File: config.mk
export PLATFORM = ihp-sg13g2
export DESIGN_NAME = sin_series_ctrl
export DESIGN_NICKNAME = d
export VERILOG_FILES = /design/src/rtl/sin_series_pkg.sv /design/src/rtl/sin_series_ctrl_q88_mul.sv /design/src/rtl/sin_series_ctrl.sv
export SDC_FILE = /design/constraint.sdc
export NUM_CORES = 1
export LEC_CHECK = 0
export ABC_AREA = 1
export BUFFER_PORTS_ARGS = -buffer_cell sg13g2_buf_2
export CORE_MARGIN = 24
export CORE_UTILIZATION = 55
export CTS_CLUSTER_DIAMETER = 40
export CTS_CLUSTER_SIZE = 8
export DETAILED_ROUTE_END_ITERATION = 8
export PLACE_DENSITY_LB_ADDON = 0.08
export SYNTH_ARGS = -nofsm -noshare
export SYNTH_HDL_FRONTEND = slang
export SYNTH_SLANG_ARGS = --single-unit
File: constraint.sdc
create_clock -name clk -period 5.8 [get_ports clk]
set_input_delay 0 -clock clk [delete_from_list [all_inputs] [get_ports clk]]
set_output_delay 0 -clock clk [all_outputs]
set_load 0.01 [all_outputs]
File: src/rtl/sin_series_pkg.sv
// Shared types, Q8.8 constants and the saturation helper for the sin series controller.
package sin_series_pkg;

  localparam int Q_W       = 16;
  localparam int Q_FRAC    = 8;
  localparam int MAX_TERMS = 5;

  typedef enum logic [2:0] {
    ST_IDLE = 3'd0,
    ST_SQR  = 3'd1,
    ST_MUL  = 3'd2,
    ST_SCL  = 3'd3,
    ST_ACC  = 3'd4,
    ST_DONE = 3'd5
  } state_e;

  // Clamp a 17-bit signed sum or negation into the 16-bit signed range.
  function automatic logic signed [Q_W-1:0] sat17(input logic signed [Q_W:0] v);
    if (v[Q_W] != v[Q_W-1]) begin
      return v[Q_W] ? 16'sh8000 : 16'sh7FFF;
    end
    return $signed(v[Q_W-1:0]);
  endfunction

endpackage

File: src/rtl/sin_series_ctrl_q88_mul.sv
// Combinational signed Q8.8 multiply: full product, floor shift, saturate to 16 bits.
// The b operand is 17 bits wide so an unsigned 16-bit coefficient can be zero-extended.
module q88_mul
  import sin_series_pkg::*;
#(
  parameter int FRAC = 8
) (
  input  logic signed [Q_W-1:0] a,
  input  logic signed [Q_W:0]   b,
  output logic signed [Q_W-1:0] p
);

  logic signed [2*Q_W:0] prod;
  logic signed [2*Q_W:0] shf;

  // Multiply, arithmetic shift (floor toward -inf), then clamp.
  always_comb begin
    prod = a * b;
    shf  = prod >>> FRAC;
    if (shf > 33'sd32767) begin
      p = 16'sh7FFF;
    end else if (shf < -33'sd32768) begin
      p = 16'sh8000;
    end else begin
      p = $signed(shf[Q_W-1:0]);
    end
  end

endmodule

File: src/rtl/sin_series_ctrl.sv
// Sequential sin(x) evaluator: x + sum of NTERMS alternating series terms, one shared
// Q8.8 multiplier, coefficients fetched from an external table addressed by sel.
module sin_series_ctrl
  import sin_series_pkg::*;
#(
  parameter int NTERMS = 5,
  parameter int FRAC   = 8
) (
  input  logic        clk,
  input  logic        rst,
  input  logic        start,
  input  logic [15:0] x,
  input  logic [15:0] div,
  output logic [2:0]  sel,
  output logic        busy,
  output logic        done,
  output logic [15:0] result
);

  localparam logic [2:0] K_LAST = 3'(NTERMS - 1);

  state_e                 state_q, state_d;
  logic [2:0]             k_q, k_d;
  logic [2:0]             sel_q, sel_d;
  logic                   busy_q, busy_d;
  logic                   done_q, done_d;
  logic signed [Q_W-1:0]  result_q, result_d;
  logic signed [Q_W-1:0]  x_q, x_d;
  logic signed [Q_W-1:0]  x2_q, x2_d;
  logic signed [Q_W-1:0]  term_q, term_d;
  logic signed [Q_W-1:0]  acc_q, acc_d;

  logic signed [Q_W-1:0]  mul_a;
  logic signed [Q_W:0]    mul_b;
  logic signed [Q_W-1:0]  mul_p;
  logic signed [Q_W:0]    mul_ext;
  logic signed [Q_W:0]    neg_v;
  logic signed [Q_W:0]    acc_sum;

  q88_mul #(.FRAC(FRAC)) u_mul (
    .a (mul_a),
    .b (mul_b),
    .p (mul_p)
  );

  // Route the shared multiplier operands according to the current step.
  always_comb begin
    mul_a = '0;
    mul_b = '0;
    case (state_q)
      ST_SQR: begin
        mul_a = x_q;
        mul_b = {x_q[Q_W-1], x_q};
      end
      ST_MUL: begin
        mul_a = term_q;
        mul_b = {x2_q[Q_W-1], x2_q};
      end
      ST_SCL: begin
        mul_a = term_q;
        mul_b = {1'b0, div};
      end
      default: ;
    endcase
  end

  // Next-state and datapath update for each step of the series evaluation.
  always_comb begin
    state_d  = state_q;
    k_d      = k_q;
    sel_d    = sel_q;
    done_d   = 1'b0;
    result_d = result_q;
    x_d      = x_q;
    x2_d     = x2_q;
    term_d   = term_q;
    acc_d    = acc_q;
    mul_ext  = {mul_p[Q_W-1], mul_p};
    neg_v    = -mul_ext;
    acc_sum  = {acc_q[Q_W-1], acc_q} + {term_q[Q_W-1], term_q};
    case (state_q)
      ST_IDLE: begin
        if (start) begin
          x_d     = $signed(x);
          term_d  = $signed(x);
          acc_d   = $signed(x);
          k_d     = 3'd0;
          state_d = ST_SQR;
        end
      end
      ST_SQR: begin
        x2_d    = mul_p;
        state_d = ST_MUL;
      end
      ST_MUL: begin
        term_d  = mul_p;
        sel_d   = k_q;
        state_d = ST_SCL;
      end
      ST_SCL: begin
        term_d  = sat17(neg_v);
        state_d = ST_ACC;
      end
      ST_ACC: begin
        acc_d = sat17(acc_sum);
        if (k_q == K_LAST) begin
          result_d = sat17(acc_sum);
          done_d   = 1'b1;
          state_d  = ST_DONE;
        end else begin
          k_d     = k_q + 3'd1;
          state_d = ST_MUL;
        end
      end
      ST_DONE: begin
        state_d = ST_IDLE;
      end
      default: begin
        state_d = ST_IDLE;
      end
    endcase
    busy_d = (state_d != ST_IDLE);
  end

  // Register all state and outputs; reset returns everything to zero/IDLE.
  always_ff @(posedge clk) begin
    if (rst) begin
      state_q  <= ST_IDLE;
      k_q      <= '0;
      sel_q    <= '0;
      busy_q   <= 1'b0;
      done_q   <= 1'b0;
      result_q <= '0;
      x_q      <= '0;
      x2_q     <= '0;
      term_q   <= '0;
      acc_q    <= '0;
    end else begin
      state_q  <= state_d;
      k_q      <= k_d;
      sel_q    <= sel_d;
      busy_q   <= busy_d;
      done_q   <= done_d;
      result_q <= result_d;
      x_q      <= x_d;
      x2_q     <= x2_d;
      term_q   <= term_d;
      acc_q    <= acc_d;
    end
  end

  assign sel    = sel_q;
  assign busy   = busy_q;
  assign done   = done_q;
  assign result = result_q;

endmodule

Word level (Yosys, flattened, before mapping)
Cells that the tools add are included.
{"block": "op_classes", "n_addsub": 3, "magnitude_cmp": 2, "n_eq_ne": 9, "n_bitwise": 1, "n_mul": 1, "reduce_logical": 11, "muxes": 27}
{"op": "two-way mux 16 bit", "n": 10}
{"op": "one-hot mux 16 bit (2 select lines)", "n": 2}
{"op": "one-hot mux 17 bit (3 select lines)", "n": 1}
{"op": "one-hot mux 16 bit (3 select lines)", "n": 1}
{"op": "multiplier 16 x 17 -> 33 bit", "n": 1}
{"op": "> comparator 25 x 16 -> 1 bit (second input constant)", "n": 1}
{"op": "less-than comparator 25 x 16 -> 1 bit (second input constant)", "n": 1}
{"op": "adder 16 x 16 -> 17 bit", "n": 1}
{"op": "negation 16 -> 17 bit", "n": 1}
{"op": "one-hot mux 3 bit (5 select lines)", "n": 1}
{"op": "two-way mux 3 bit", "n": 4}
{"op": "AND reduction 2 bit", "n": 4}
{"op": "two-way mux 1 bit", "n": 7}
{"op": "== test 3 x 2 -> 1 bit (second input constant)", "n": 2}
{"op": "== test 3 bit (second input constant)", "n": 2}
{"op": "one-hot mux 3 bit (2 select lines)", "n": 1}
{"op": "nonzero test 3 bit", "n": 2}
{"op": "inequality test 2 bit (second input constant)", "n": 2}
{"op": "OR reduction 2 bit", "n": 2}
{"op": "adder 3 x 1 -> 3 bit (second input constant)", "n": 1}
{"op": "== test 3 x 1 -> 1 bit (second input constant)", "n": 1}
{"op": "logical NOT 3 bit", "n": 1}
{"op": "AND reduction 3 bit", "n": 1}
{"op": "inequality test 1 bit", "n": 2}
{"op": "2 further kinds", "n": 2}
{"block": "totals", "inputBits": 35, "output_inout_bits": 21, "register_bits": 91, "elab_cells": 64}

Depth between registers and ports, before layout
Gate-level depths: netlist (run 1).
{"block": "logic_depth", "ltp_word": 13, "depth_mapped": 71, "depth_no_buf": 65}

Hierarchy
Synthesis (run 1) repeated with hierarchy kept, for this count alone.
{"block": "hier_totals", "hier_cells": 3026, "hier_area_um2": 32747.2}
{"module": "q88_mul", "n_inst": 1, "area_each_um2": 22664.9, "cells_each": 2263, "seq_area_each_um2": 0.0}
{"module": "sin_series_ctrl", "n_inst": 1, "area_each_um2": 10082.3, "cells_each": 763, "seq_area_each_um2": 4458.0}

Worst setup path after synthesis (run 1)
No wires, ideal clock.
{"block": "synth_timing", "path_kind": "reg-to-reg", "start": "reg state_q[1]", "end": "reg term_q[11]", "path_buffers": 10, "setup_ns": 0.122, "path_stages_with_launch": 56, "required_ns": 5.678, "setup_slack_ns": 0.643, "synth_period_minus_slack_ns": 5.157, "arrival_ns": 5.035, "cell_sequence": "dfrbpq_1 inv_16 nand2_2 nor2_2 buf_8 buf_16 buf_16 a22oi_1 buf_2 inv_4 nor2_1 buf_4 inv_4 nand2_2 xor2_1 xor2_1 xnor2_1 xor2_1 [... 20 more ...] nand2_1 nor2_2 nand2_1 nand2_2 buf_4 nor2b_2 buf_8 nand4_1 buf_4 nor3_2 nand4_1 buf_4 nor3_2 nand4_1 nand2_2 inv_4 buf_8 a21oi_2"}
{"block": "synth_between", "elab_chain_len": 13, "word_cells_on_any_way": 23, "cone_classes": "add/sub: 1; mul: 1; order compare: 2; eq/ne: 5; mux: 10; reduce/logical: 4"}
{"element": "start: declaration", "line": "sin_series_ctrl.sv:22", "rtl": "state_e state_q, state_d;"}
{"element": "start signal: assignment", "line": "sin_series_ctrl.sv:139", "rtl": "state_q <= state_d;"}
{"element": "== test 3 x 2 -> 1 bit", "line": "sin_series_ctrl.sv:50, sin_series_ctrl.sv:81"}
{"element": "OR reduction 2 bit (no source line)"}
{"element": "one-hot mux 16 bit (2 select lines)", "line": "sin_series_ctrl.sv:50", "rtl": "case (state_q)"}
{"element": "multiplier 16 x 17 -> 33 bit", "line": "sin_series_ctrl_q88_mul.sv:18", "rtl": "prod = a * b;"}
{"element": "less-than comparator 25 x 16 -> 1 bit", "line": "sin_series_ctrl_q88_mul.sv:22", "rtl": "end else if (shf < -33'sd32768) begin"}
{"element": "two-way mux 16 bit", "line": "sin_series_ctrl_q88_mul.sv:22"}
{"element": "two-way mux 16 bit", "line": "sin_series_ctrl_q88_mul.sv:20", "rtl": "if (shf > 33'sd32767) begin"}
{"element": "negation 16 -> 17 bit", "line": "sin_series_ctrl.sv:79", "rtl": "neg_v = -mul_ext;"}
{"element": "inequality test 1 bit", "line": "sin_series_pkg.sv:19", "rtl": "if (v[Q_W] != v[Q_W-1]) begin"}
{"element": "two-way mux 1 bit", "line": "sin_series_pkg.sv:19"}
{"element": "two-way mux 1 bit", "line": "sin_series_ctrl.sv:81", "rtl": "case (state_q)"}
{"element": "two-way mux 16 bit", "line": "sin_series_pkg.sv:22", "rtl": "return $signed(v[Q_W-1:0]);"}
{"element": "one-hot mux 16 bit (3 select lines)", "line": "sin_series_ctrl.sv:81"}
{"element": "end signal: assignment", "line": "sin_series_ctrl.sv:147", "rtl": "term_q <= term_d;"}
{"element": "end: declaration", "line": "sin_series_ctrl.sv:30", "rtl": "logic signed [Q_W-1:0] term_q, term_d;"}
Parallel ways exist; a longest one is shown, timed or not. The select of a mux whose other input is x is not followed.
A chain may end at the register's enable or synchronous reset.

Final worst setup path (run 1)
{"block": "layout_timing", "start": "reg state_q[1]", "end": "reg term_q[15]"}
Same word-level chain as after synthesis.

==> results of run 1 <==
## path summary, 6_finish.rpt
| path | startpoint | end | slack, ns | cells past startpoint |
|---|---|---|---|---|
| max | state_q[1] | term_q[15] | 0.008 | 56 |
| max reg2reg | state_q[1] | term_q[15] | 0.008 | 56 |
| min reg2reg | k_q[2] | k_q[2] | 0.28 | 1 |
| min | start | x_q[11] | 0.07 | 3 |
## metrics by stage
step                      hold slack, ns  cells  cell area (µm²)  power, µW
after floorplan                    0.136   2890            31900       1910
after global placement             0.214   2977            31700       2060
after detailed placement           0.211   2977            31700       2080
after CTS                         0.0656   3034            33000       2720
after global routing              0.0788   3189            34700       2970
final                             0.0700   3189            34700       2820
## cell usage after synthesis (all sizes together)
cell type and number:
nand4 4, a21o 79, o21ai 143, and3 5, dlygate4sd2 1, dfrbpq 91, a22oi 12, a21oi 270
nand3b 5, xor2 260, a221oi 12, buf 137, nand3 148, or2 8, inv 245, nor2b 84
xnor2 259, and2 52, nor3 10, nand2 583, tiehi 1, nor2 310, nand2b 81
## worst max-delay path: cells and delay by family (launching register included)
| family | cells | cell delay, ns |
|---|---|---|
| AOI/OAI and AO/OA | 1 | 0.06 |
| and+or+nand+nor | 40 | 3.37 |
| buffers and inverters | 5 | 0.50 |
| DFF | 1 | 0.26 |
| xor gates and xnor gates | 10 | 1.50 |
## metal layers
layer	wire, µm	vias to the layer above
Metal1	-	9571
Metal4	4130	11
Metal5	110	-
Metal3	30400	557
Metal2	35900	8061
## registers in the layout, summed over array words and instances, names as in the netlist, 3 cells and up
register,count
state_q,3
x_q,16
term_q,16
acc_q,16
result,16
x2_q,16
k_q,3
sel,3
## power breakdown
group          total [µW]  switching [µW]  internal [µW]
combinational        1220             754            464
clock                 616             200            415
sequential            986            43.2            943
total                2820             997           1820
## logic make-up (layout without fill, tap and decap cells)
logic type             after synthesis  in the layout  share of synthesized area
buffers and inverters              383            682                      0.113
AO/OA/AOI/OAI                      516            516                      0.165
AND/OR/NAND/NOR                   1290           1290                      0.338
flip-flops                          91             91                      0.143
other                                1             91                   0.000232
XOR/XNOR                           519            519                      0.241
## placed cells by master (no fill, tap or decap), types with 91 or more instances in the layout
cell type  synthesis  layout
nand2_2           94     128
tiehi              1      91
inv_1            217     216
xor2_1           260     260
nand3_1          148     148
nor2_1           294     277
xnor2_1          259     259
a21oi_1          251     239
o21ai_1          143     143
buf_1             39     250
nand2_1          489     455
buf_2             25     110
## layout make-up
cell class	instances	area (µm²)	share of cell area
clock inverter	5	27.2	0.000783
inverter	245	1470	0.0423
timing repair buffer	415	3820	0.110
clock buffer	17	749	0.0216
sequential	91	4460	0.128
multi-input combinational	2325	23600	0.678
tie	91	660	0.0190
## repair_timing
| action | 4_1_cts | 5_1_grt |
|---|---|---|
| setup buffers | 18 | 157 |
| hold endpoints to repair | 24 | 0 |
| pin swaps | 9 | 160 |
| hold buffers | 17 | 0 |
| endpoints found under the setup margin | 16 | 26 |
| gates resized for setup | 7 | 144 |
==> metrics.md, run 1 <==
| Metric | Value |
|---|---|
| DRT iter0 DRCs | `around 1,100` |
| Synth warnings | `1` |
| Fmax | `around 170 MHz` |
| Setup TNS | `0 ns` |
| Die height | `around 290 µm` |
| Clock skew | `0.00413 ns` |
| Metal4 usage | `0.00497` |
| Arr. time, crit path | `5.96 ns` |
| Top-area cell type share of the netlist area | `0.143` |
| IO Pins | `56` |
| Flops & latches, synth | `91` |
| Tcrit/Tclk final | `0.999` |
| Detailed Place HPWL | `between 50,000 and 60,000 µm` |
| Port Buf Inserts | `55` |
| DR vias | `roughly 18,000` |
| Post-Synthesis Cells | `between 2,000 and 3,000` |
| Slowest-stage cell, CP | `dfrbpq_2` |
| Gp weighted congestion | `0.488` |
| Hold Path Class | `in2reg` |
| Clk buf depth | `2` |
| Sequential area share after synthesis | `0.143` |
| Cell taking the most area after synthesis | `dfrbpq_1` |
| Ant. Diodes | `0` |
| GRT Total Usage | `0.109` |
| CTS tree | `built` |
| Initial antenna violation count | `0` |
| Setup slack after layout | `roughly 0.0078 ns` |
| Die width | `between 200 and 300 µm` |
| First drt pass iteration count | `5` |
| Max incr delay on CP | `roughly 0.26 ns` |
| Leakage dissipation | `roughly 1.5 µW` |
| Clk slew on worst S/H paths | `0.03 ns` |
| Root buf cell | `buf_8` |
| Syn Area/Cell | `approximately 11 µm²` |
| Run status | `complete, but fails checks` |
| ANT nets after route | `0` |
| Crit. End Element | `register` |
| Drt wl/cell | `~22 µm` |
| Worst skew pair latency | `0.29 ns` |
| Core Region | `about 56,000 µm²` |
| Max-fanout violation count | `1` |
| Share of layout cells above drive strength 1 | `0.129` |
| Via/cell ratio | `5.71` |
| Critical path peak fanout | `6` |
| Worst rel slew slack | `0.856` |
| Critical path required time | `a little under 6 ns` |
| H-tree levels | `4` |
| Final max-slew violation count | `0` |
| # Taps | `0` |
| Cell mode on critical path | `nand2_2` |
| Worst slew pin tran | `roughly 0.36 ns` |
| Failing checks | `fanout limit` |
| GRT Residual Overflow | `0` |
| Worst setup SP type | `register` |
| Largest net degree at the start of global routing | `17` |
| Global-route wire length before repair | `around 110,000 µm` |
| Core Util, Final | `0.623` |
| Routed WL | `70,500 µm` |
| Synth Cell Area | `roughly 31,000 µm²` |
| Starting Density | `0.561` |
| Cell variety after synth | `37` |
| Final setup fails | `0` |
| Number of global-route vias before repair | `about 17,000` |
| Max_cap viols | `0` |
| Metal2 GRT Util | `0.266` |
| WS Path Type | `reg2reg` |
| Total CTS buffers | `17` |
| Die area | `just over 80,000 µm²` |
| Final nets | `3,221` |
| Num rows | `a little over 60` |
| Min Clock Period, post-route | `roughly 5.8 ns` |
| RSZ-0062 raised after global routing | `yes` |
| DRC viols | `0` |
| CTS sink count | `91` |
| Filler Cells Inserted | `about 3,300` |
| Power density cells | `between 80 and 90 nW/µm²` |
| Pre-CTS setup slack | `-0.142 ns` |
| Synth-to-Final Area Change | `11.1%` |
| Metal3 GRT Util | `0.176` |
| Top Usage Layer GRT | `Metal2` |
| Top cells by area, synth | `dfrbpq_1, xor2_1, xnor2_1` |
| Hold Violations, Final | `0` |
| VDD IR max | `~3.7 mV` |
No activity file was read; power rests on OpenSTA's default activity.
==> inputs of run 2 (changes only) <==
--- a/config.mk
+++ b/config.mk
@@ -9,10 +9,12 @@
 export BUFFER_PORTS_ARGS = -buffer_cell sg13g2_buf_2
 export CORE_MARGIN = 24
 export CORE_UTILIZATION = 55
+export CTS_BUF_LIST = sg13g2_buf_16
 export CTS_CLUSTER_DIAMETER = 40
 export CTS_CLUSTER_SIZE = 8
 export DETAILED_ROUTE_END_ITERATION = 8
 export PLACE_DENSITY_LB_ADDON = 0.08
+export SLEW_MARGIN = 10
 export SYNTH_ARGS = -nofsm -noshare
 export SYNTH_HDL_FRONTEND = slang
 export SYNTH_SLANG_ARGS = --single-unit
==> run 2 against run 1 <==
Compared with the run above:
- the run still ends with fanout limit unresolved
- first-iteration DRC count grew 3.5%
- global-route usage decreased by 0.10 points
- non-clock buffer count rose by 16
- sequential cell count stayed put
- combinational power is essentially flat
- die area is the same
- sequential power hardly changed
- sequential share of layout area decreased by 0.086 points
- critical endpoint unchanged
- highest routed layer unchanged
==> metrics.md, run 2 (same netlist as run 1, synthesis figures left out) <==
| Metric | Value |
|---|---|
| Run status | `complete, but fails checks` |
| Failing checks | `fanout limit` |
| Reg-to-reg endpoint | `term_q[15]` |
| Root buf cell | `buf_16` |
| DRC viols | `0` |
| CTS sink count | `91` |
| Post-placement cell count | `about 3,000` |
| Filler Cells Inserted | `around 3,300` |
| Total power | `roughly 2900 µW` |
| Port Buf Inserts | `55` |
| Number of global-route vias before repair | `17,200` |
| ANT nets after route | `0` |
| Synth-to-Final Area Change | `11.8%` |
| Die width | `approximately 290 µm` |
| Routed WL | `slightly above 70,000 µm` |
| Leakage dissipation | `1.44 µW` |
| Final setup fails | `0` |
| Area after DPL | `31,700 µm²` |
| Min Clock Period, post-route | `5.74 ns` |
| Detailed Place HPWL | `roughly 60,000 µm` |
| Hold Path End | `x_q[4]` |
| Critical path peak fanout | `6` |
| Ant. Diodes | `0` |
| Tcrit/Tclk final | `0.989` |
| Clk slew on worst S/H paths | `approximately 0.020 ns` |
| GRT Total Usage | `0.108` |
| Commonest non-fill, non-tap cell in the layout | `nand2_1` |
| Gp weighted congestion | `roughly 0.49` |
| Worst slew pin tran | `between 0.3 and 0.4 ns` |
| Layout Cells excl Fill | `3,205` |
| First drt pass iteration count | `5` |
| WS Path Type | `reg2reg` |
| Cell mode on critical path | `nand2_2` |
| IO Pins | `56` |
| Fmax | `174 MHz` |
| DRT iter0 DRCs | `around 1,100` |
| Min-delay src | `x[4]` |
| Via/cell ratio | `5.69` |
| DR vias | `18,200` |
| Num rows | `between 60 and 70` |
| Largest net degree at the start of global routing | `17` |
| # Taps | `0` |
| CTS tree | `built` |
| Critical path required time | `around 5.9 ns` |
| Total CTS buffers | `17` |
| Crit. End Element | `register` |
| Core Region | `about 56,000 µm²` |
| Clk buf depth | `2` |
| Hold Violations, Final | `0` |
| Worst R2R Setup Slack | `~0.063 ns` |
| GRT Residual Overflow | `0` |
| Max_cap viols | `0` |
| Worst rel slew slack | `0.848` |
| Drt wl/cell | `around 22 µm` |
| R2R cell count | `55` |
| Arr. time, crit path | `between 5 and 6 ns` |
| Worst setup SP type | `register` |
| Clock skew | `0.00433 ns` |
| Setup TNS | `0 ns` |
| Initial antenna violation count | `0` |
| Final instance area | `~35,000 µm²` |
| RSZ-0062 raised after global routing | `yes` |
| Global-route wire length before repair | `between 100,000 and 150,000 µm` |
| Worst hold path depth | `3` |
| Starting Density | `0.561` |
| Max incr delay on CP | `between 0.2 and 0.3 ns` |
| Worst skew pair latency | `between 0.2 and 0.25 ns` |
| Commonest cells after routing, fill and taps aside | `nand2_1, buf_1, nor2_1` |
| Slowest-stage cell, CP | `dfrbpq_2` |
| Die area | `~82,000 µm²` |
| Final nets | `roughly 3,200` |
| VDD IR max | `slightly below 6 mV` |
| FF-to-FF Start | `state_q[1]` |
| Crit path launch | `state_q[1]` |
| Final max-slew violation count | `0` |
| H-tree levels | `4` |
| Die height | `286 µm` |
| Power density cells | `a little over 80 nW/µm²` |
| Hold Path Class | `in2reg` |
| Max-fanout violation count | `1` |
| Hold Slack | `0.0314 ns` |
| Share of layout cells above drive strength 1 | `0.141` |
-- run 2: routing by layer --
metal | track usage | routed length (µm)
Metal5 | 0 | 60
Metal4 | 0.00413 | 3810
Metal3 | 0.175 | 30500
Metal2 | 0.263 | 36200
-- run 2: worst max-delay path: cells and delay by family (launching register included) --
family / cells / cell delay (ns)
AND/OR/NAND/NOR: 38 / 3.24
XOR/XNOR: 9 / 1.41
flip-flops: 1 / 0.26
AO/OA/AOI/OAI: 2 / 0.15
buffers and inverters: 6 / 0.56
-- run 2: cell type report --
cell class	count	area, µm²	area share
clock buffer	17	771	0.0220
inverter	245	1470	0.0421
timing repair buffer	431	3890	0.111
multi-input combinational	2325	23700	0.677
clock inverter	5	27.2	0.000778
sequential	91	4460	0.128
tie	91	660	0.0189
-- run 2: how the worst max path moves through the flow --
stage | to | depth (start not counted) | slack, ns
floorplan | term_q[11] | 55 | 0.64
global placement | term_q[11] | 50 | 0.06
detailed placement | term_q[7] | 41 | -0.14
CTS | term_q[11] | 62 | 0.002
global route | term_q[15] | 63 | -0.33
finish | term_q[15] | 55 | 0.06
-- run 2: where the power goes --
| group | switching, µW | internal (µW) | total (µW) |
|---|---|---|---|
| registers | 43.9 | 944 | 988 |
| logic | 763 | 472 | 1240 |
| clock network | 201 | 425 | 628 |
-- run 2: metrics by stage --
stage | setup slack (ns) | util
after floorplan | 0.643 | -
after global placement | 0.0612 | 0.568
after detailed placement | -0.142 | 0.568
after CTS | 0.00246 | 0.587
after global routing | -0.326 | 0.627
final | 0.0631 | 0.627
-- run 2: timing repair --
action / CTS / global route
setup buffers: 18 / 187
pin swaps: 9 / 208
endpoints found under the hold margin: 6 / 0
setup endpoints to repair: 16 / 26
hold buffers: 3 / 0
gates resized for setup: 7 / 190
==> inputs of run 3 (changes only) <==
--- a/config.mk
+++ b/config.mk
@@ -8,7 +8,7 @@
 export ABC_AREA = 1
 export BUFFER_PORTS_ARGS = -buffer_cell sg13g2_buf_2
 export CORE_MARGIN = 24
-export CORE_UTILIZATION = 55
+export CORE_UTILIZATION = 69
 export CTS_BUF_LIST = sg13g2_buf_16
 export CTS_CLUSTER_DIAMETER = 40
 export CTS_CLUSTER_SIZE = 8
==> constraint.sdc (replaced) <==
create_clock -name clk -period 7.1 [get_ports clk]
set_input_delay 0 -clock clk [delete_from_list [all_inputs] [get_ports clk]]
set_output_delay 0 -clock clk [all_outputs]
set_load 0.01 [all_outputs]
==> run 3 against run 2 <==
Compared with the run above:
- the run still ends with fanout limit unresolved
- power decreased by 23%
- wire length decreased by 8.3%
- clock skew about the same
- clock-buffer cell count unchanged
- non-clock buffer count decreased by 226
- via count decreased by 4.8%
- critical path type unchanged
- clock power decreased by 19%
- sequential power decreased by 19%
- register-to-register slack improved by 0.54 ns
==> metrics.md, run 3 (same netlist as run 1, synthesis figures left out) <==
| Metric | Value |
|---|---|
| Worst rel slew slack | `0.786` |
| Gp weighted congestion | `~0.53` |
| Detailed Place HPWL | `55,600 µm` |
| Min Clock Period, post-route | `6.50 ns` |
| Port Buf Inserts | `55` |
| Metal4 Routed Length | `~4300 µm` |
| WS Path Type | `reg2reg` |
| Commonest non-fill, non-tap cell in the layout | `nand2_1` |
| Worst R2R Setup Slack | `0.60 ns` |
| Die height | `261 µm` |
| CP top delay family | `simple AND/OR/NAND/NOR gates` |
| Hold Path End | `x_q[14]` |
| # hold bufs at CTS | `0` |
| Total power | `2190 µW` |
| Worst slew pin tran | `between 0.5 and 0.6 ns` |
| Root buf cell | `buf_16` |
| GRT Residual Overflow | `0` |
| Worst skew pair latency | `0.21 ns` |
| Storage cell area | `4460 µm²` |
| Tcrit/Tclk final | `0.915` |
| Filler Cells Inserted | `about 2,300` |
| Fmax | `between 150 and 200 MHz` |
| IO Pins | `56` |
| Routed WL | `roughly 65,000 µm` |
| DRT iter0 DRCs | `around 1,100` |
| R2R cell count | `42` |
| Largest net degree at the start of global routing | `17` |
| Arr. time, crit path | `between 6 and 7 ns` |
| RSZ-0062 raised after global routing | `no` |
| Final setup fails | `0` |
| Worst Path Buf+Inv | `8` |
| Highest routed layer | `Metal5` |
| Critical path required time | `~7.2 ns` |
| Total CTS buffers | `17` |
| Post-placement cell count | `around 2,900` |
| Pre-CTS setup slack | `approximately 0.34 ns` |
| Multi-input gate area | `23,300 µm²` |
| Number of global-route vias before repair | `around 17,000` |
| Clk slew on worst S/H paths | `approximately 0.02 ns` |
| Power density cells | `slightly below 70 nW/µm²` |
| Max_cap viols | `0` |
| Die width | `between 200 and 300 µm` |
| Worst hold path depth | `3` |
| Slowest-stage cell, CP | `o21ai_1` |
| Clock skew | `approximately 0.0044 ns` |
| Share of layout cells above drive strength 1 | `0.0896` |
| Commonest cells after routing, fill and taps aside | `nand2_1, nor2_1, xor2_1` |
| Global-route wire length before repair | `103,000 µm` |
| # Taps | `0` |
| Final max-slew violation count | `0` |
| ANT nets after route | `0` |
| Via/cell ratio | `slightly below 6` |
| Max incr delay on CP | `0.46 ns` |
| Worst setup SP type | `register` |
| Hold Violations, Final | `0` |
| FF-to-FF Start | `state_q[2]` |
| CTS tree | `built` |
| First drt pass iteration count | `5` |
| Levels on crit path | `42` |
| Initial antenna violation count | `0` |
| Drt wl/cell | `around 22 µm` |
| Starting Density | `0.708` |
| Max-fanout violation count | `1` |
| Failing checks | `fanout limit` |
| Ant. Diodes | `0` |
| Final nets | `3,011` |
| GRT Total Usage | `0.123` |
| Reg-to-reg endpoint | `term_q[4]` |
| Leakage dissipation | `approximately 0.89 µW` |
| Setup TNS | `0 ns` |
| Core Region | `44,200 µm²` |
| Cell mode on critical path | `xor2_1` |
| VDD IR max | `2.47 mV` |
| H-tree levels | `4` |
| Die area | `roughly 68,000 µm²` |
| CTS sink count | `just over 90` |
| Metal3 WL | `27,500 µm` |
| Layout Cells excl Fill | `a little under 3,000` |
| Setup slack after layout | `roughly 0.60 ns` |
| Hold Path Class | `in2reg` |
| Clk buf depth | `2` |
| Crit. End Element | `register` |
| Critical path peak fanout | `8` |
| Min-delay src | `x[14]` |
| Core Util, Final | `0.731` |
| Synth-to-Final Area Change | `3.30%` |
| Num rows | `55` |
| Run status | `complete, but fails checks` |
| DR vias | `17,400` |
| Metal2 Wirelength | `32,800 µm` |
| DRC viols | `0` |
## run 3: how the worst max path moves through the flow
| stage | startpoint | to | slack [ns] |
|---|---|---|---|
| finish | state_q[2] | term_q[4] | 0.60 |
| global route | state_q[2] | term_q[4] | 0.009 |
| CTS | state_q[1] | term_q[4] | 0.31 |
| detailed placement | state_q[1] | term_q[4] | 0.34 |
| global placement | state_q[1] | term_q[2] | 0.70 |
| floorplan | state_q[1] | term_q[11] | 1.94 |
## run 3: worst reg2reg max path, delay by kind of cell (launching register included)
family / cells / stage delay (ns)
DFF: 1 / 0.27
and+or+nand+nor: 20 / 2.49
buffers and inverters: 8 / 1.13
AOI/OAI and AO/OA: 3 / 0.70
xor gates and xnor gates: 11 / 1.78
## run 3: cell type report
| type | count | share of cell area |
|---|---|---|
| clock buffers | 17 | 0.0239 |
| clock inverters | 5 | 0.000842 |
| inverters | 245 | 0.0450 |
| multi-input cells | 2325 | 0.720 |
| flip-flops and latches | 91 | 0.138 |
| tie cells | 91 | 0.0204 |
| repair buffers | 205 | 0.0515 |
## run 3: routing by layer
metal | track usage | vias to the layer above
Metal1 | - | 9158
Metal2 | 0.305 | 7555
Metal3 | 0.191 | 636
Metal4 | 0.00762 | 10
Metal5 | 0 | -
## run 3: per-stage QoR
stage          cell area [µm²]  hold slack (ns)
2_1_floorplan            31900            0.136
3_3_place_gp             31200            0.231
6_report                 32300           0.0317
5_1_grt                  32300           0.0298
3_5_place_dp             31200            0.235
4_1_cts                  32000           0.0118
## run 3: power by group
part	internal [µW]	total, µW	switching [µW]
sequential	771	805	33.7
clock	347	510	162
combinational	306	880	574
total	1420	2190	770
## run 3: repair_timing
item / CTS / global route
endpoints found under the setup margin: 0 / 16
resized for setup: 0 / 13
setup buffers: 0 / 29
